==> src/rtl/mem_wb_skid_stage_if.sv <==
// ----------------------------------------------------------------------------
// mem_wb_skid_stage_if
// Handshake and payload bundle for the MEM->WB stage register.
//   Upstream (MEM side)  : in_valid / in_ready plus the beat fields *_in
//   Downstream (WB side) : out_valid / out_ready plus the head-beat fields *_out
//   Forwarding taps      : fwd_valid / fwd_reg / fwd_data, present only when
//                          MEMWB_FWD_EN is defined
// Modports:
//   slave  - the stage itself: consumes *_in and out_ready, drives the rest
//   master - the surrounding pipeline (MEM source plus WB sink)
// ----------------------------------------------------------------------------
interface mem_wb_skid_stage_if #(
  parameter int B  = 32,
  parameter int RA = 5
);
  logic          in_valid;
  logic          in_ready;
  logic [B-1:0]  read_data_in;
  logic [B-1:0]  alu_result_in;
  logic [RA-1:0] reg_dst_in;
  logic          wb_RegWrite_in;
  logic          wb_MemtoReg_in;

  logic          out_valid;
  logic          out_ready;
  logic [B-1:0]  read_data_out;
  logic [B-1:0]  alu_result_out;
  logic [RA-1:0] reg_dst_out;
  logic          wb_RegWrite_out;
  logic          wb_MemtoReg_out;

`ifdef MEMWB_FWD_EN
  logic          fwd_valid;
  logic [RA-1:0] fwd_reg;
  logic [B-1:0]  fwd_data;
`endif

  modport slave (
    input  in_valid, read_data_in, alu_result_in, reg_dst_in,
           wb_RegWrite_in, wb_MemtoReg_in, out_ready,
    output in_ready, out_valid, read_data_out, alu_result_out, reg_dst_out,
           wb_RegWrite_out, wb_MemtoReg_out
`ifdef MEMWB_FWD_EN
    , output fwd_valid, fwd_reg, fwd_data
`endif
  );

  modport master (
    output in_valid, read_data_in, alu_result_in, reg_dst_in,
           wb_RegWrite_in, wb_MemtoReg_in, out_ready,
    input  in_ready, out_valid, read_data_out, alu_result_out, reg_dst_out,
           wb_RegWrite_out, wb_MemtoReg_out
`ifdef MEMWB_FWD_EN
    , input fwd_valid, fwd_reg, fwd_data
`endif
  );
endinterface

==> src/rtl/mem_wb_skid_stage.sv <==
// ----------------------------------------------------------------------------
// mem_wb_skid_stage
// MEM->WB pipeline register with a valid/ready handshake and a 2-entry skid
// buffer (main entry = head, skid entry = overflow). WB back-pressure stalls
// MEM without losing or duplicating beats; flush squashes everything held.
// Control bits of a non-valid head are forced to 0 so a bubble never writes
// the register file.
// Ports:
//   clk    - rising-edge clock
//   rst_n  - asynchronous active-low reset (clears valid bits and all fields)
//   flush  - synchronous squash of all held beats; same-cycle accept dropped
//   bus    - mem_wb_skid_stage_if.slave (handshakes, payload, forwarding)
// Optional feature: define MEMWB_FWD_EN to add the fwd_valid/fwd_reg/fwd_data
// taps that expose the head entry to the forwarding unit.
// ----------------------------------------------------------------------------
module mem_wb_skid_stage #(
  parameter int B  = 32,
  parameter int RA = 5
) (
  input  logic                 clk,
  input  logic                 rst_n,
  input  logic                 flush,
  mem_wb_skid_stage_if.slave   bus
);

  typedef enum logic [1:0] {
    EMPTY = 2'd0,
    ONE   = 2'd1,
    FULL  = 2'd2
  } state_e;

  typedef struct packed {
    logic [B-1:0]  rd;
    logic [B-1:0]  alu;
    logic [RA-1:0] dst;
    logic          rw;
    logic          m2r;
  } beat_t;

  state_e state_q, state_d;
  beat_t  main_q, main_d;
  beat_t  skid_q, skid_d;
  beat_t  in_beat;
  logic   main_valid, skid_valid;
  logic   accept, pop;

  // Valid bits are encoded by the state: skid can never be valid alone.
  assign main_valid = (state_q != EMPTY);
  assign skid_valid = (state_q == FULL);

  // in_ready depends only on registered state, so out_ready never reaches it.
  assign bus.in_ready = !skid_valid;
  assign accept       = bus.in_valid & !skid_valid;
  assign pop          = main_valid & bus.out_ready;

  assign in_beat = '{rd:  bus.read_data_in,
                     alu: bus.alu_result_in,
                     dst: bus.reg_dst_in,
                     rw:  bus.wb_RegWrite_in,
                     m2r: bus.wb_MemtoReg_in};

  always_ff @(posedge clk or negedge rst_n) begin
    if (!rst_n) begin
      state_q <= EMPTY;
      main_q  <= '0;
      skid_q  <= '0;
    end else begin
      state_q <= state_d;
      main_q  <= main_d;
      skid_q  <= skid_d;
    end
  end

  always_comb begin
    state_d = state_q;
    main_d  = main_q;
    skid_d  = skid_q;
    if (flush) begin
      // Data registers keep their last value; only validity is squashed.
      state_d = EMPTY;
    end else begin
      case (state_q)
        EMPTY: begin
          if (accept) begin
            main_d  = in_beat;
            state_d = ONE;
          end
        end
        ONE: begin
          if (accept && pop) begin
            main_d = in_beat;
          end else if (accept) begin
            skid_d  = in_beat;
            state_d = FULL;
          end else if (pop) begin
            state_d = EMPTY;
          end
        end
        FULL: begin
          if (pop) begin
            main_d  = skid_q;
            state_d = ONE;
          end
        end
        default: state_d = EMPTY;
      endcase
    end
  end

  assign bus.out_valid       = main_valid;
  assign bus.read_data_out   = main_q.rd;
  assign bus.alu_result_out  = main_q.alu;
  assign bus.reg_dst_out     = main_q.dst;
  assign bus.wb_RegWrite_out = main_q.rw  & main_valid;
  assign bus.wb_MemtoReg_out = main_q.m2r & main_valid;

`ifdef MEMWB_FWD_EN
  // x0 is hard-wired zero, so a write to it is never a forwarding source.
  assign bus.fwd_valid = main_valid & main_q.rw & (main_q.dst != '0);
  assign bus.fwd_reg   = main_q.dst;
  assign bus.fwd_data  = main_q.m2r ? main_q.rd : main_q.alu;
`endif

endmodule

==> src/flat_wrapper.sv <==
// flat-port wrapper written by rule: the top's interface ports become plain ports
module mem_wb_skid_stage_flat 
#(
  parameter int B  = 32,
  parameter int RA = 5
)
  (clk, rst_n, flush, bus_in_valid, bus_read_data_in, bus_alu_result_in, bus_reg_dst_in, bus_wb_RegWrite_in, bus_wb_MemtoReg_in, bus_out_ready, bus_in_ready, bus_out_valid, bus_read_data_out, bus_alu_result_out, bus_reg_dst_out, bus_wb_RegWrite_out, bus_wb_MemtoReg_out);
  mem_wb_skid_stage_if #(.B(B), .RA(RA)) bus_i ();
  input  logic clk;
  input  logic rst_n;
  input  logic flush;
  input wire logic [$bits(bus_i.in_valid)-1:0] bus_in_valid;
  input wire logic [$bits(bus_i.read_data_in)-1:0] bus_read_data_in;
  input wire logic [$bits(bus_i.alu_result_in)-1:0] bus_alu_result_in;
  input wire logic [$bits(bus_i.reg_dst_in)-1:0] bus_reg_dst_in;
  input wire logic [$bits(bus_i.wb_RegWrite_in)-1:0] bus_wb_RegWrite_in;
  input wire logic [$bits(bus_i.wb_MemtoReg_in)-1:0] bus_wb_MemtoReg_in;
  input wire logic [$bits(bus_i.out_ready)-1:0] bus_out_ready;
  output wire logic [$bits(bus_i.in_ready)-1:0] bus_in_ready;
  output wire logic [$bits(bus_i.out_valid)-1:0] bus_out_valid;
  output wire logic [$bits(bus_i.read_data_out)-1:0] bus_read_data_out;
  output wire logic [$bits(bus_i.alu_result_out)-1:0] bus_alu_result_out;
  output wire logic [$bits(bus_i.reg_dst_out)-1:0] bus_reg_dst_out;
  output wire logic [$bits(bus_i.wb_RegWrite_out)-1:0] bus_wb_RegWrite_out;
  output wire logic [$bits(bus_i.wb_MemtoReg_out)-1:0] bus_wb_MemtoReg_out;
  assign bus_i.in_valid = bus_in_valid;
  assign bus_i.read_data_in = bus_read_data_in;
  assign bus_i.alu_result_in = bus_alu_result_in;
  assign bus_i.reg_dst_in = bus_reg_dst_in;
  assign bus_i.wb_RegWrite_in = bus_wb_RegWrite_in;
  assign bus_i.wb_MemtoReg_in = bus_wb_MemtoReg_in;
  assign bus_i.out_ready = bus_out_ready;
  assign bus_in_ready = bus_i.in_ready;
  assign bus_out_valid = bus_i.out_valid;
  assign bus_read_data_out = bus_i.read_data_out;
  assign bus_alu_result_out = bus_i.alu_result_out;
  assign bus_reg_dst_out = bus_i.reg_dst_out;
  assign bus_wb_RegWrite_out = bus_i.wb_RegWrite_out;
  assign bus_wb_MemtoReg_out = bus_i.wb_MemtoReg_out;
  mem_wb_skid_stage #(.B(B), .RA(RA)) u_core (.clk(clk), .rst_n(rst_n), .flush(flush), .bus(bus_i));
endmodule
==> config.mk <==
export PLATFORM = asap7
export DESIGN_NAME = mem_wb_skid_stage_flat
export DESIGN_NICKNAME = d
export VERILOG_FILES = /design/src/rtl/mem_wb_skid_stage_if.sv /design/src/rtl/mem_wb_skid_stage.sv /design/src/flat_wrapper.sv
export SDC_FILE = /design/constraint.sdc
export NUM_CORES = 1
export LEC_CHECK = 0
export BUFFER_PORTS_ARGS = -buffer_cell BUFx4_ASAP7_75t_R
export CORE_ASPECT_RATIO = 0.9
export CORE_MARGIN = 1
export CORE_UTILIZATION = 52
export CORNER = TC
export DETAILED_ROUTE_END_ITERATION = 10
export MAX_ROUTING_LAYER = M5
export PLACE_DENSITY = 0.87
export SLEW_MARGIN = 30
export SYNTH_ARGS = -nofsm -noshare
export SYNTH_HDL_FRONTEND = slang
export SYNTH_SLANG_ARGS = --single-unit
==> constraint.sdc <==
# times in ps, capacitances in fF
create_clock -name clk -period 230 [get_ports clk]
set_clock_uncertainty 15 [all_clocks]
set_input_delay 46 -clock clk [delete_from_list [all_inputs] [get_ports clk]]
set_output_delay 46 -clock clk [all_outputs]
set_load 2 [all_outputs]
-- After elaboration in Yosys (flattened, before gate mapping)
Cells that the tools add are included.
- register bits after elaboration: 144
- bits of input ports: 76
- output and inout bits: 73
- word-level logic and storage cells: 45
- equal/unequal tests: 9
- multiplexer cells: 11
- bitwise operators: 6
- reductions and logical operators: 8
- operators with widths (cell ; count):
    71-bit two-way mux ; 3
    71-bit case mux with 3 select lines ; 1
    2-bit two-way mux ; 6
    4-bit AND reduction ; 2
    3-bit != test, second input constant ; 2
    2-bit case mux with 3 select lines ; 1
    5-bit AND reduction ; 1
    1-bit bitwise AND ; 4
    2-bit by 1-bit != test with 1-bit output, second input constant ; 2
    4-bit by 2-bit != test with 1-bit output, second input constant ; 1
    3-bit by 2-bit != test with 1-bit output, second input constant ; 1
    3-bit nonzero test ; 1
    2-bit by 1-bit equality test with 1-bit output, second input constant ; 1
    2-bit equality test, second input constant ; 1
    2-bit zero test ; 1
    2-bit != test, second input constant ; 1
    1-bit inverter ; 2
    2-bit nonzero test ; 1
    1-bit logical AND ; 1
    1-bit zero test ; 1

-- Longest topological paths before layout
Gate-level depths: netlist of run 1.
- depth in word-level cells: 7
- mapped depth: 8
- gate-level depth less buffers: 4

-- Least setup slack after synthesis of run 1
Ideal clock, no wire load.
- kind: flip-flop to flip-flop
- start: reg u_core.state_q[1]
- end: reg u_core.main_q (netlist bit u_core.bus.read_data_out[8])
- setup time: 21.9 ps
- arrival: 223.3 ps
- required time: 193.1 ps
- path slack: -30.2 ps
- cell stages (with the launch flop): 8
- buffers on the path: 3
- period minus slack after synthesis: 260.2 ps
- path through: DFFASRHQNx1 -> BUFx6f -> NAND2x2 -> OA22x2 -> BUFx6f -> NOR2x2 -> BUFx12f -> AOI21x1
- word-level cells in the longest chain between the ends: 6
- elaborated cells on any way between the ends: 14
- classes of those cells: eq/ne (5); mux (1); bitwise (2); reduce/logical (6)
- ends and longest elaborated chain (item ; RTL line ; source):
    start: declaration ; mem_wb_skid_stage.sv:40 ; state_e state_q, state_d;
    start signal: assignment ; mem_wb_skid_stage.sv:68 ; state_q <= state_d;
    2-bit equality test ; mem_wb_skid_stage.sv:49, mem_wb_skid_stage.sv:82 ;
    1-bit zero test ; mem_wb_skid_stage.sv:53 ; assign accept = bus.in_valid & !skid_valid;
    1-bit bitwise AND ; mem_wb_skid_stage.sv:53 ;
    1-bit logical AND ; mem_wb_skid_stage.sv:90 ; if (accept && pop) begin
    2-bit by 1-bit != test with 1-bit output (no line) ; - ;
    5-bit AND reduction (no line) ; - ;
    end signal: assignment ; mem_wb_skid_stage.sv:69 ; main_q <= main_d;
    end: declaration ; mem_wb_skid_stage.sv:41 ; beat_t main_q, main_d;
Several ways; a longest one is shown, not always the timed one.
A chain may end at the register's enable or synchronous reset.

-- Worst setup path in the final report of run 1
- start: reg u_core.state_q[1]
- end: out bus_wb_RegWrite_out
- word-level cells in the longest chain between the ends: 2
- ends and longest elaborated chain (item ; RTL line ; source):
    2-bit nonzero test ; mem_wb_skid_stage.sv:48 ; assign main_valid = (state_q != EMPTY);
    1-bit bitwise AND ; mem_wb_skid_stage.sv:114 ; assign bus.wb_RegWrite_out = main_q.rw & main_valid;
    end: declaration ; flat_wrapper.sv:24 ; output wire logic [$bits(bus_i.wb_RegWrite_out)-1:0] bus_wb_RegWrite_out;
No other way between the ends.

==> impl_metrics.env, run 1 <==
export IMPL_clk_latency_ps=85
export IMPL_root_buffer="BUFx4"
export IMPL_cp_start_kind="flip-flop"
export IMPL_rows=51
export IMPL_yosys_warnings=1
export IMPL_arrival_ps=233
export IMPL_synth_top_area_frac=0.4754
export IMPL_cts_max_path_buffers=2
export IMPL_dieArea_sq_um=284.4
export IMPL_routedWlPerCell_um=2.310
export IMPL_place_inst=1171
export IMPL_status="finished, violations left"
export IMPL_fin_nets=1395
export IMPL_worst_pin_slew_ps=86.69
export IMPL_cp_max_fo=4
export IMPL_fin_crit_ps=294.1
export IMPL_finalHoldViolations=0
export IMPL_core_sq_um=214.9
export IMPL_drive_gt1_frac=0.4500
export IMPL_worst_hold_path_type="in -> reg"
export IMPL_drc=0
export IMPL_power_w=0.002759
export IMPL_grt_ovfl_total=0
export IMPL_dieHeight_um=16.10
export IMPL_violations="negative setup slack"
export IMPL_n_antenna_cell=0
export IMPL_r2r_end="u_core.skid_q[10]$_DFFE_PN0P_"
export IMPL_critPathCaptureType="output port"
export IMPL_maxSlewViolCount=0
export IMPL_antenna_left=0
export IMPL_cts_sinks=144
export IMPL_endpoint="bus_wb_RegWrite_out"
export IMPL_synthFlopType="DFFASRHQNx1"
export IMPL_crit_start="u_core.state_q[1]$_DFFE_PN0P_"
export IMPL_route_vias_total=9792
export IMPL_avgSynthCellArea_sq_um=0.1328
export IMPL_p_leak_nw=147.0
export IMPL_timing_rr_start="u_core.state_q[0]$_DFFE_PN0P_"
export IMPL_cts_made_buffers=17
export IMPL_path_class="reg -> out"
export IMPL_first_global_vias=9135
export IMPL_vias_per_cell=6.833
export IMPL_fin_crit_sh=1.279
export IMPL_io_buffers=148
export IMPL_drv_cap=0
export IMPL_ir_worst_vdd_v=0.007496
export IMPL_finalSetupViolCount=216
export IMPL_die_x_um=17.66
export IMPL_cts_tree="done"
export IMPL_first_pass_iters=4
export IMPL_yosys_top_cells_count="DFFASRHQNx1, AO21x1, INVx1, BUFx2"
export IMPL_rsz0062_at_grt="yes"
export IMPL_grt_max_degree=73
export IMPL_worstRegToRegCells=8
export IMPL_required_ps=169
export IMPL_synth_cells=865
export IMPL_post_synth_top_count_cell="DFFASRHQNx1"
export IMPL_place_gp_congestion=0.5983
export IMPL_grt_pass1_wl_um=4859
export IMPL_io_pins=149
export IMPL_clk_pin_slew_ps=15
export IMPL_syn_cell_area_sq_um=114.8
export IMPL_dp_hpwl_um=1622
export IMPL_drt_total_wl_um=3310
export IMPL_ys_seq_elements=144
export IMPL_ys_seq_area_frac=0.4754
export IMPL_layout_cells_non_filler=1433
export IMPL_start_util=0.5344
export IMPL_relSlewSlack=0.7291
export IMPL_synth_top_cells_by_area="DFFASRHQNx1, AO21x1, AOI21x1, BUFx2, OA21x2"
export IMPL_track_usage=0.1739
export IMPL_area_growth_syn_to_layout_pct=46.78
export IMPL_drt_iter0_markers=198
export IMPL_ys_types=20
export IMPL_yosysTopAreaCell="DFFASRHQNx1"
export IMPL_powerDensity_mw_per_mm2=16370
export IMPL_fillCellCount=718
export IMPL_htreeDepth=4
export IMPL_r2r_setup_slack_ps=-56
export IMPL_max_freq_mhz=3401
export IMPL_fin_ws_ps=-64.06
export IMPL_synthArstFlopShare=1.000
per-layer routing:
layer | part of all wire | vias to the layer above | wire length [um] | GRT usage
M7 | 0 | - | 0 | -
M6 | 0 | 0 | 0 | -
M5 | 0.029 | 0 | 97 | 0.02672
M4 | 0.15 | 117 | 496 | 0.03487
M3 | 0.53 | 1017 | 1753 | 0.2912
M2 | 0.29 | 5199 | 963 | 0.2963
M1 | - | 3459 | - | -
sequential cells by signal, summed over array words and instances (netlist names):
signal                     flops
u_core.bus.read_data_out      32
u_core.main_q                  2
u_core.skid_q                 71
u_core.bus.alu_result_out     32
u_core.state_q                 2
u_core.bus.reg_dst_out         5
final cells by class:
type                       count  area (sq um)  share of cell area
clock buffer                  25         4.782             0.02837
tap                          102         2.974             0.01765
tie                          144         6.299             0.03737
multi-input combinational    444         46.12              0.2736
timing repair buffer         424         46.95              0.2785
sequential                   144         54.59              0.3239
inverter                     144         6.328             0.03754
clock inverter                 6        0.5103            0.003028
how the worst min path moves through the flow:
stage | from | end | slack, ps | cells after the start
final | bus_read_data_in[14] | u_core.bus.read_data_out[14]$_DFFE_PN0P_ | 7 | 5
after global routing | bus_read_data_in[4] | u_core.bus.read_data_out[4]$_DFFE_PN0P_ | 5 | 5
after CTS | bus_read_data_in[22] | u_core.bus.read_data_out[22]$_DFFE_PN0P_ | 5 | 5
after detailed placement | rst_n | u_core.skid_q[63]$_DFFE_PN0P_ | 47 | 1
after global placement | rst_n | u_core.skid_q[64]$_DFFE_PN0P_ | 46 | 1
after floorplan | rst_n | u_core.bus.alu_result_out[0]$_DFFE_PN0P_ | 10 | 0
placed cells by master (no fill, tap or decap), drive strengths merged:
master,count
AND3,72
OA21,73
OR3,1
OAI21,1
INV,150
DFFASRHQN,144
OA22,1
AO21,143
NOR2,74
BUF,449
NAND2,5
TIEHI,144
AOI21,73
AND4,1
metrics by stage:
step	util	TNS (ps)	setup WS, ps	hold slack [ps]	instance area [sq um]
after global placement	0.6226	-2891	-27.35	45.89	133.8
after floorplan	-	-3049	-27.91	9.837	123.0
final	0.7843	-8373	-64.06	7.149	168.5
after detailed placement	0.6226	-3352	-34.49	46.58	133.8
after CTS	0.7618	-7724	-68.70	5.433	163.7
after global routing	0.7843	-9695	-72.37	4.567	168.5
cell families (layout without fill, tap and decap cells):
logic type	Yosys count	in the layout	share of synthesized area
other	1	144	0.0003809
DFF	144	144	0.4754
AOI/OAI and AO/OA	291	291	0.2503
and+or+nand+nor	153	153	0.1177
buffers and inverters	276	599	0.1563
where the power goes:
group	internal, W	leakage [nW]	switching (W)
sequential	0.000918	26.3	0.000163
clock	0.000435	7.63	0.000302
combinational	0.000548	113	0.000391
critical path, cell delays in order, from the launching register on:
cell         delay [ps]
DFFASRHQNx1          61
BUFx3                28
BUFx6f               20
AOI21x1              17
BUFx4f               23
repair_timing:
action	in CTS	in global routing
pin swaps	2	11
endpoints found under the hold margin	161	0
hold buffers	148	0
gates resized for setup	212	42
setup endpoints to repair	217	217
setup buffers	34	25
gates cloned	23	4
Power figures use the tool's default switching activity.
==> run 2: changes to the inputs <==
Settings changed: CORE_UTILIZATION 52 to 58, PLACE_DENSITY 0.87 to 0.91.
Clock period 230 ps to 290 ps, I/O delays scaled along.
==> impl_metrics.env, run 2 (same netlist as run 1, synthesis figures left out) <==
export IMPL_first_pass_iters=4
export IMPL_fin_crit_sh=1.096
export IMPL_power_w=0.002056
export IMPL_drt_total_wl_um=2938
export IMPL_io_buffers=148
export IMPL_worst_pin_slew_ps=151.3
export IMPL_drive_gt1_frac=0.3707
export IMPL_status="finished, violations left"
export IMPL_worstRegToRegCells=9
export IMPL_fin_nets=1285
export IMPL_maxSlewViolCount=0
export IMPL_whs_ps=4.209
export IMPL_route_vias_total=8987
export IMPL_routedWlPerCell_um=2.226
export IMPL_vias_per_cell=6.808
export IMPL_final_core_util=0.7882
export IMPL_worst_hold_path_type="in -> reg"
export IMPL_endpoint="u_core.bus.alu_result_out[7]$_DFFE_PN0P_"
export IMPL_required_ps=337
export IMPL_root_buffer="BUFx4"
export IMPL_final_common_cell="BUFx4"
export IMPL_grt_pass1_wl_um=3958
export IMPL_regMostFlops="u_core.skid_q"
export IMPL_first_global_vias=8224
export IMPL_io_pins=149
export IMPL_rows=49
export IMPL_cp_max_fo=8
export IMPL_finalHoldViolations=0
export IMPL_grt_max_degree=42
export IMPL_drc=0
export IMPL_track_usage=0.1543
export IMPL_layout_common_cells="BUFx4, DFFASRHQNx1, TIEHIx1"
export IMPL_arrival_ps=365
export IMPL_dp_slack_ps=12.93
export IMPL_area_growth_syn_to_layout_pct=34.36
export IMPL_m2_length_um=852
export IMPL_timing_rr_start="u_core.state_q[0]$_DFFE_PN0P_"
export IMPL_dieArea_sq_um=258.3
export IMPL_drt_iter0_markers=221
export IMPL_relSlewSlack=0.5273
export IMPL_fin_crit_ps=317.8
export IMPL_antenna_left=0
export IMPL_p_leak_nw=127.6
export IMPL_place_gp_congestion=0.5961
export IMPL_setup_tns_ps=-2562
export IMPL_wl_m3_um=1515
export IMPL_core_sq_um=195.8
export IMPL_cts_made_buffers=17
export IMPL_cts_sinks=144
export IMPL_path_class="reg -> reg"
export IMPL_r2r_setup_slack_ps=-28
export IMPL_critPathCaptureType="flip-flop"
export IMPL_finalSetupViolCount=146
export IMPL_cts_max_path_buffers=2
export IMPL_die_x_um=16.83
export IMPL_crit_start="u_core.state_q[0]$_DFFE_PN0P_"
export IMPL_max_freq_mhz=3146
export IMPL_grt_ovfl_total=0
export IMPL_dieHeight_um=15.35
export IMPL_largest_register_ff_count=71
export IMPL_violations="negative setup slack"
export IMPL_cp_start_kind="flip-flop"
export IMPL_m4WireLength_um=434
export IMPL_dp_hpwl_um=1556
export IMPL_dr_max_layer_used="M5"
export IMPL_drv_cap=0
export IMPL_r2r_end="u_core.bus.alu_result_out[7]$_DFFE_PN0P_"
export IMPL_rsz0062_at_grt="yes"
export IMPL_clk_pin_slew_ps=16
export IMPL_ir_worst_vdd_v=0.004351
export IMPL_powerDensity_mw_per_mm2=13330
export IMPL_fin_ws_ps=-27.84
export IMPL_start_util=0.5866
export IMPL_clk_latency_ps=84
export IMPL_cts_tree="done"
export IMPL_htreeDepth=4
export IMPL_n_antenna_cell=0
## run 2: cell types whose count changed in the layout (fill, tap and decap cells not counted), sizes merged
cell | previous run | this run
BUF | 449 | 339
NOR2 | 74 | 75
## run 2: layer usage
metal | vias up | GRT usage
M7 | - | -
M4 | 142 | 0.02642
M1 | 3241 | -
M6 | 0 | -
M2 | 4739 | 0.2574
M3 | 865 | 0.2561
M5 | 0 | 0.03794
## run 2: worst min path at each step
stage	startpoint	endpoint	slack (ps)	depth (start not counted)
3_5_place_dp	u_core.bus.alu_result_out[28]$_DFFE_PN0P_	u_core.bus.alu_result_out[28]$_DFFE_PN0P_	56	2
6_report	bus_read_data_in[15]	u_core.skid_q[54]$_DFFE_PN0P_	4	3
5_1_grt	bus_read_data_in[30]	u_core.skid_q[69]$_DFFE_PN0P_	0.8	3
3_3_place_gp	u_core.bus.alu_result_out[29]$_DFFE_PN0P_	u_core.bus.alu_result_out[29]$_DFFE_PN0P_	55	2
2_1_floorplan	rst_n	u_core.bus.alu_result_out[0]$_DFFE_PN0P_	22	0
4_1_cts	flush	u_core.bus.read_data_out[8]$_DFFE_PN0P_	0.2	3
## run 2: cell type report
type / count / area, sq um
fillers: 738 / 41.47
inverters: 144 / 6.313
clock inverters: 6 / 0.5103
well taps: 98 / 2.858
tie cells: 144 / 6.299
repair buffers: 313 / 34.79
multi-input cells: 445 / 44.10
clock buffers: 26 / 4.826
flip-flops and latches: 144 / 54.59
## run 2: power by group
group / switching (W) / internal, W / total, W
clock: 0.000231 / 0.000345 / 0.000577
sequential: 0.000115 / 0.000728 / 0.000844
combinational: 0.000275 / 0.000361 / 0.000636
## run 2: timing repair
item | in CTS | in global routing
endpoints found under the hold margin | 102 | 7
resized for setup | 24 | 111
endpoints found under the setup margin | 4 | 146
pin swaps | 3 | 21
cloned | 2 | 31
setup buffers | 9 | 14
hold buffers | 75 | 7
## run 2: worst max-delay path: stages (launching register included)
cell and delay [ps]:
DFFASRHQNx1 76, BUFx3 33, BUFx6f 20, NOR2x2 11
OA22x2 34, BUFx6f 24, NOR2x2 20, BUFx6f 24
BUFx16f 21, AOI21x1 13
## run 2: metrics by stage
step,cells,instance area [sq um]
after detailed placement,1150,130.6
after CTS,1268,143.3
after global placement,1150,130.6
after floorplan,1008,121.1
final,1320,154.3
after global routing,1320,154.3
==> run 3: changes to the inputs <==
Settings changed: BUFFER_PORTS_ARGS -buffer_cell BUFx4_ASAP7_75t_R to -buffer_cell BUFx3_ASAP7_75t_R, CORE_UTILIZATION 58 to 50, CTS_CLUSTER_SIZE set to 10, PLACE_DENSITY 0.91 to 0.81.
==> impl_metrics.env, run 3 (same netlist as run 1, synthesis figures left out) <==
export IMPL_cp_num_buf_inv=4
export IMPL_drt_iter0_markers=208
export IMPL_dp_hpwl_um=1502
export IMPL_area_growth_syn_to_layout_pct=37.62
export IMPL_place_inst=1154
export IMPL_fin_ws_ps=-24.46
export IMPL_cp_cell_sequence="BUFx3 -> NOR2x2 -> BUFx3 -> AND4x2 -> BUFx6f -> BUFx16f -> NOR2x2 -> AO21x1"
export IMPL_path_delay_family="buffers and inverters"
export IMPL_slowest_stage="DFFASRHQNx1"
export IMPL_place_gp_congestion=0.5541
export IMPL_drive_gt1_frac=0.4039
export IMPL_dieHeight_um=16.38
export IMPL_violations="negative setup slack"
export IMPL_required_ps=350
export IMPL_io_buffers=148
export IMPL_path_depth=8
export IMPL_finalHoldViolations=0
export IMPL_final_core_util=0.7066
export IMPL_m2_length_um=941
export IMPL_cts_tree="done"
export IMPL_ir_worst_vdd_v=0.005262
export IMPL_track_usage=0.1364
export IMPL_cts_made_buffers=17
export IMPL_drc=0
export IMPL_worstRegToRegCells=8
export IMPL_layout_common_cells="BUFx3, BUFx2, DFFASRHQNx1, TIEHIx1"
export IMPL_regMostFlops="u_core.skid_q"
export IMPL_grt_max_degree=74
export IMPL_grt_ovfl_total=0
export IMPL_layout_cells_non_filler=1379
export IMPL_n_antenna_cell=0
export IMPL_max_freq_mhz=3180
export IMPL_start_util=0.5134
export IMPL_htreeDepth=4
export IMPL_clk_pin_slew_ps=15
export IMPL_fin_crit_ps=314.5
export IMPL_p_leak_nw=130.9
export IMPL_relSlewSlack=0.4433
export IMPL_drt_total_wl_um=2845
export IMPL_rsz0062_at_grt="yes"
export IMPL_route_vias_total=9117
export IMPL_final_common_cell="BUFx3"
export IMPL_arrival_ps=374
export IMPL_fin_nets=1339
export IMPL_maxSlewViolCount=0
export IMPL_finalSetupViolCount=124
export IMPL_largest_register_ff_count=71
export IMPL_setup_tns_ps=-1743
export IMPL_root_buffer="BUFx4"
export IMPL_wl_m3_um=1424
export IMPL_dieArea_sq_um=294.4
export IMPL_cts_max_path_buffers=2
export IMPL_cts_sinks=144
export IMPL_first_pass_iters=4
export IMPL_critPathCaptureType="flip-flop"
export IMPL_fin_crit_sh=1.084
export IMPL_status="finished, violations left"
export IMPL_first_global_vias=8147
export IMPL_powerDensity_mw_per_mm2=13010
export IMPL_die_x_um=17.97
export IMPL_worst_hold_path_type="in -> async"
export IMPL_cpPeakStageDelay_ps=79
export IMPL_m4WireLength_um=363
export IMPL_cp_start_kind="flip-flop"
export IMPL_rows=52
export IMPL_cp_max_fo=8
export IMPL_clk_latency_ps=84
export IMPL_grt_pass1_wl_um=3999
export IMPL_antenna_left=0
export IMPL_routedWlPerCell_um=2.063
export IMPL_worst_pin_slew_ps=178.2
export IMPL_vias_per_cell=6.611
export IMPL_path_class="reg -> reg"
export IMPL_drv_cap=0
export IMPL_io_pins=149
export IMPL_core_sq_um=223.7
export IMPL_dr_max_layer_used="M5"
[run 3: cell count changes in the layout (fill, tap and decap cells not counted), moves of 2 or more]
cell     delta
BUFx2      +64
BUFx3     +134
NOR2x2     +10
NAND2x2     -2
BUFx12f    +12
BUFx6f     -14
BUFx4     -145
BUFx4f      +2
BUFx8       -2
NOR2x1     -11
NAND2x1     +2
[run 3: worst reg2reg max path: cells and delay by family (launching register included)]
kind | cells | stage delay, ps
AO/OA/AOI/OAI | 1 | 24
buffers and inverters | 4 | 113
AND/OR/NAND/NOR | 3 | 75
flip-flops | 1 | 79
[run 3: path summary, 6_finish.rpt]
path | startpoint | endpoint | slack [ps]
worst max register to register | u_core.state_q[0]$_DFFE_PN0P_ | u_core.skid_q[15]$_DFFE_PN0P_ | -24
worst max-delay path | u_core.state_q[0]$_DFFE_PN0P_ | u_core.skid_q[15]$_DFFE_PN0P_ | -24
min in group clk | bus_out_ready | u_core.state_q[1]$_DFFE_PN0P_ | 10
worst min-delay path | rst_n | u_core.skid_q[3]$_DFFE_PN0P_ | 5
max in group asynchronous | rst_n | u_core.bus.alu_result_out[2]$_DFFE_PN0P_ | 184
worst min register to register | u_core.bus.alu_result_out[7]$_DFFE_PN0P_ | u_core.bus.alu_result_out[7]$_DFFE_PN0P_ | 55
[run 3: area by class of cell]
type / instances / area [sq um]
Fill cell: 986 / 65.62
Sequential cell: 144 / 54.59
Multi-Input combinational cell: 444 / 44.48
Timing Repair Buffer: 368 / 38.17
Inverter: 144 / 6.313
Tie cell: 144 / 6.299
Clock buffer: 24 / 4.578
Tap cell: 104 / 3.033
Clock inverter: 7 / 0.5686
[run 3: metal layers]
metal / track usage / vias up
M4: 0.02772 / 117
M6: - / 0
M1: - / 3347
M3: 0.2133 / 809
M7: - / -
M2: 0.2380 / 4844
M5: 0.03415 / 0
[run 3: repair_timing]
action	in CTS	in global routing
hold endpoints to repair	177	0
pin swaps	2	15
hold buffers	147	0
gates resized for setup	6	134
cloned	3	26
endpoints found under the setup margin	4	145
setup buffers	6	12
[run 3: metrics by stage]
| stage | power [W] | hold slack, ps | setup WS [ps] | area (sq um) |
|---|---|---|---|---|
| final | 0.002056 | 5.456 | -24.46 | 158.0 |
| after global routing | 0.002109 | 5.059 | -29.99 | 158.0 |
| after CTS | 0.001964 | 2.912 | -23.25 | 146.2 |
| after detailed placement | 0.001366 | 55.38 | 12.72 | 129.3 |
| after global placement | 0.001355 | 55.15 | 15.25 | 129.3 |
| after floorplan | 0.001265 | 21.84 | 29.76 | 121.1 |
[run 3: report_power, final]
part | internal, W | leakage (nW) | switching [W]
Sequential | 0.000728 | 26.3 | 0.000117
Combinational | 0.000367 | 97.2 | 0.000278
Clock | 0.000332 | 7.38 | 0.000234
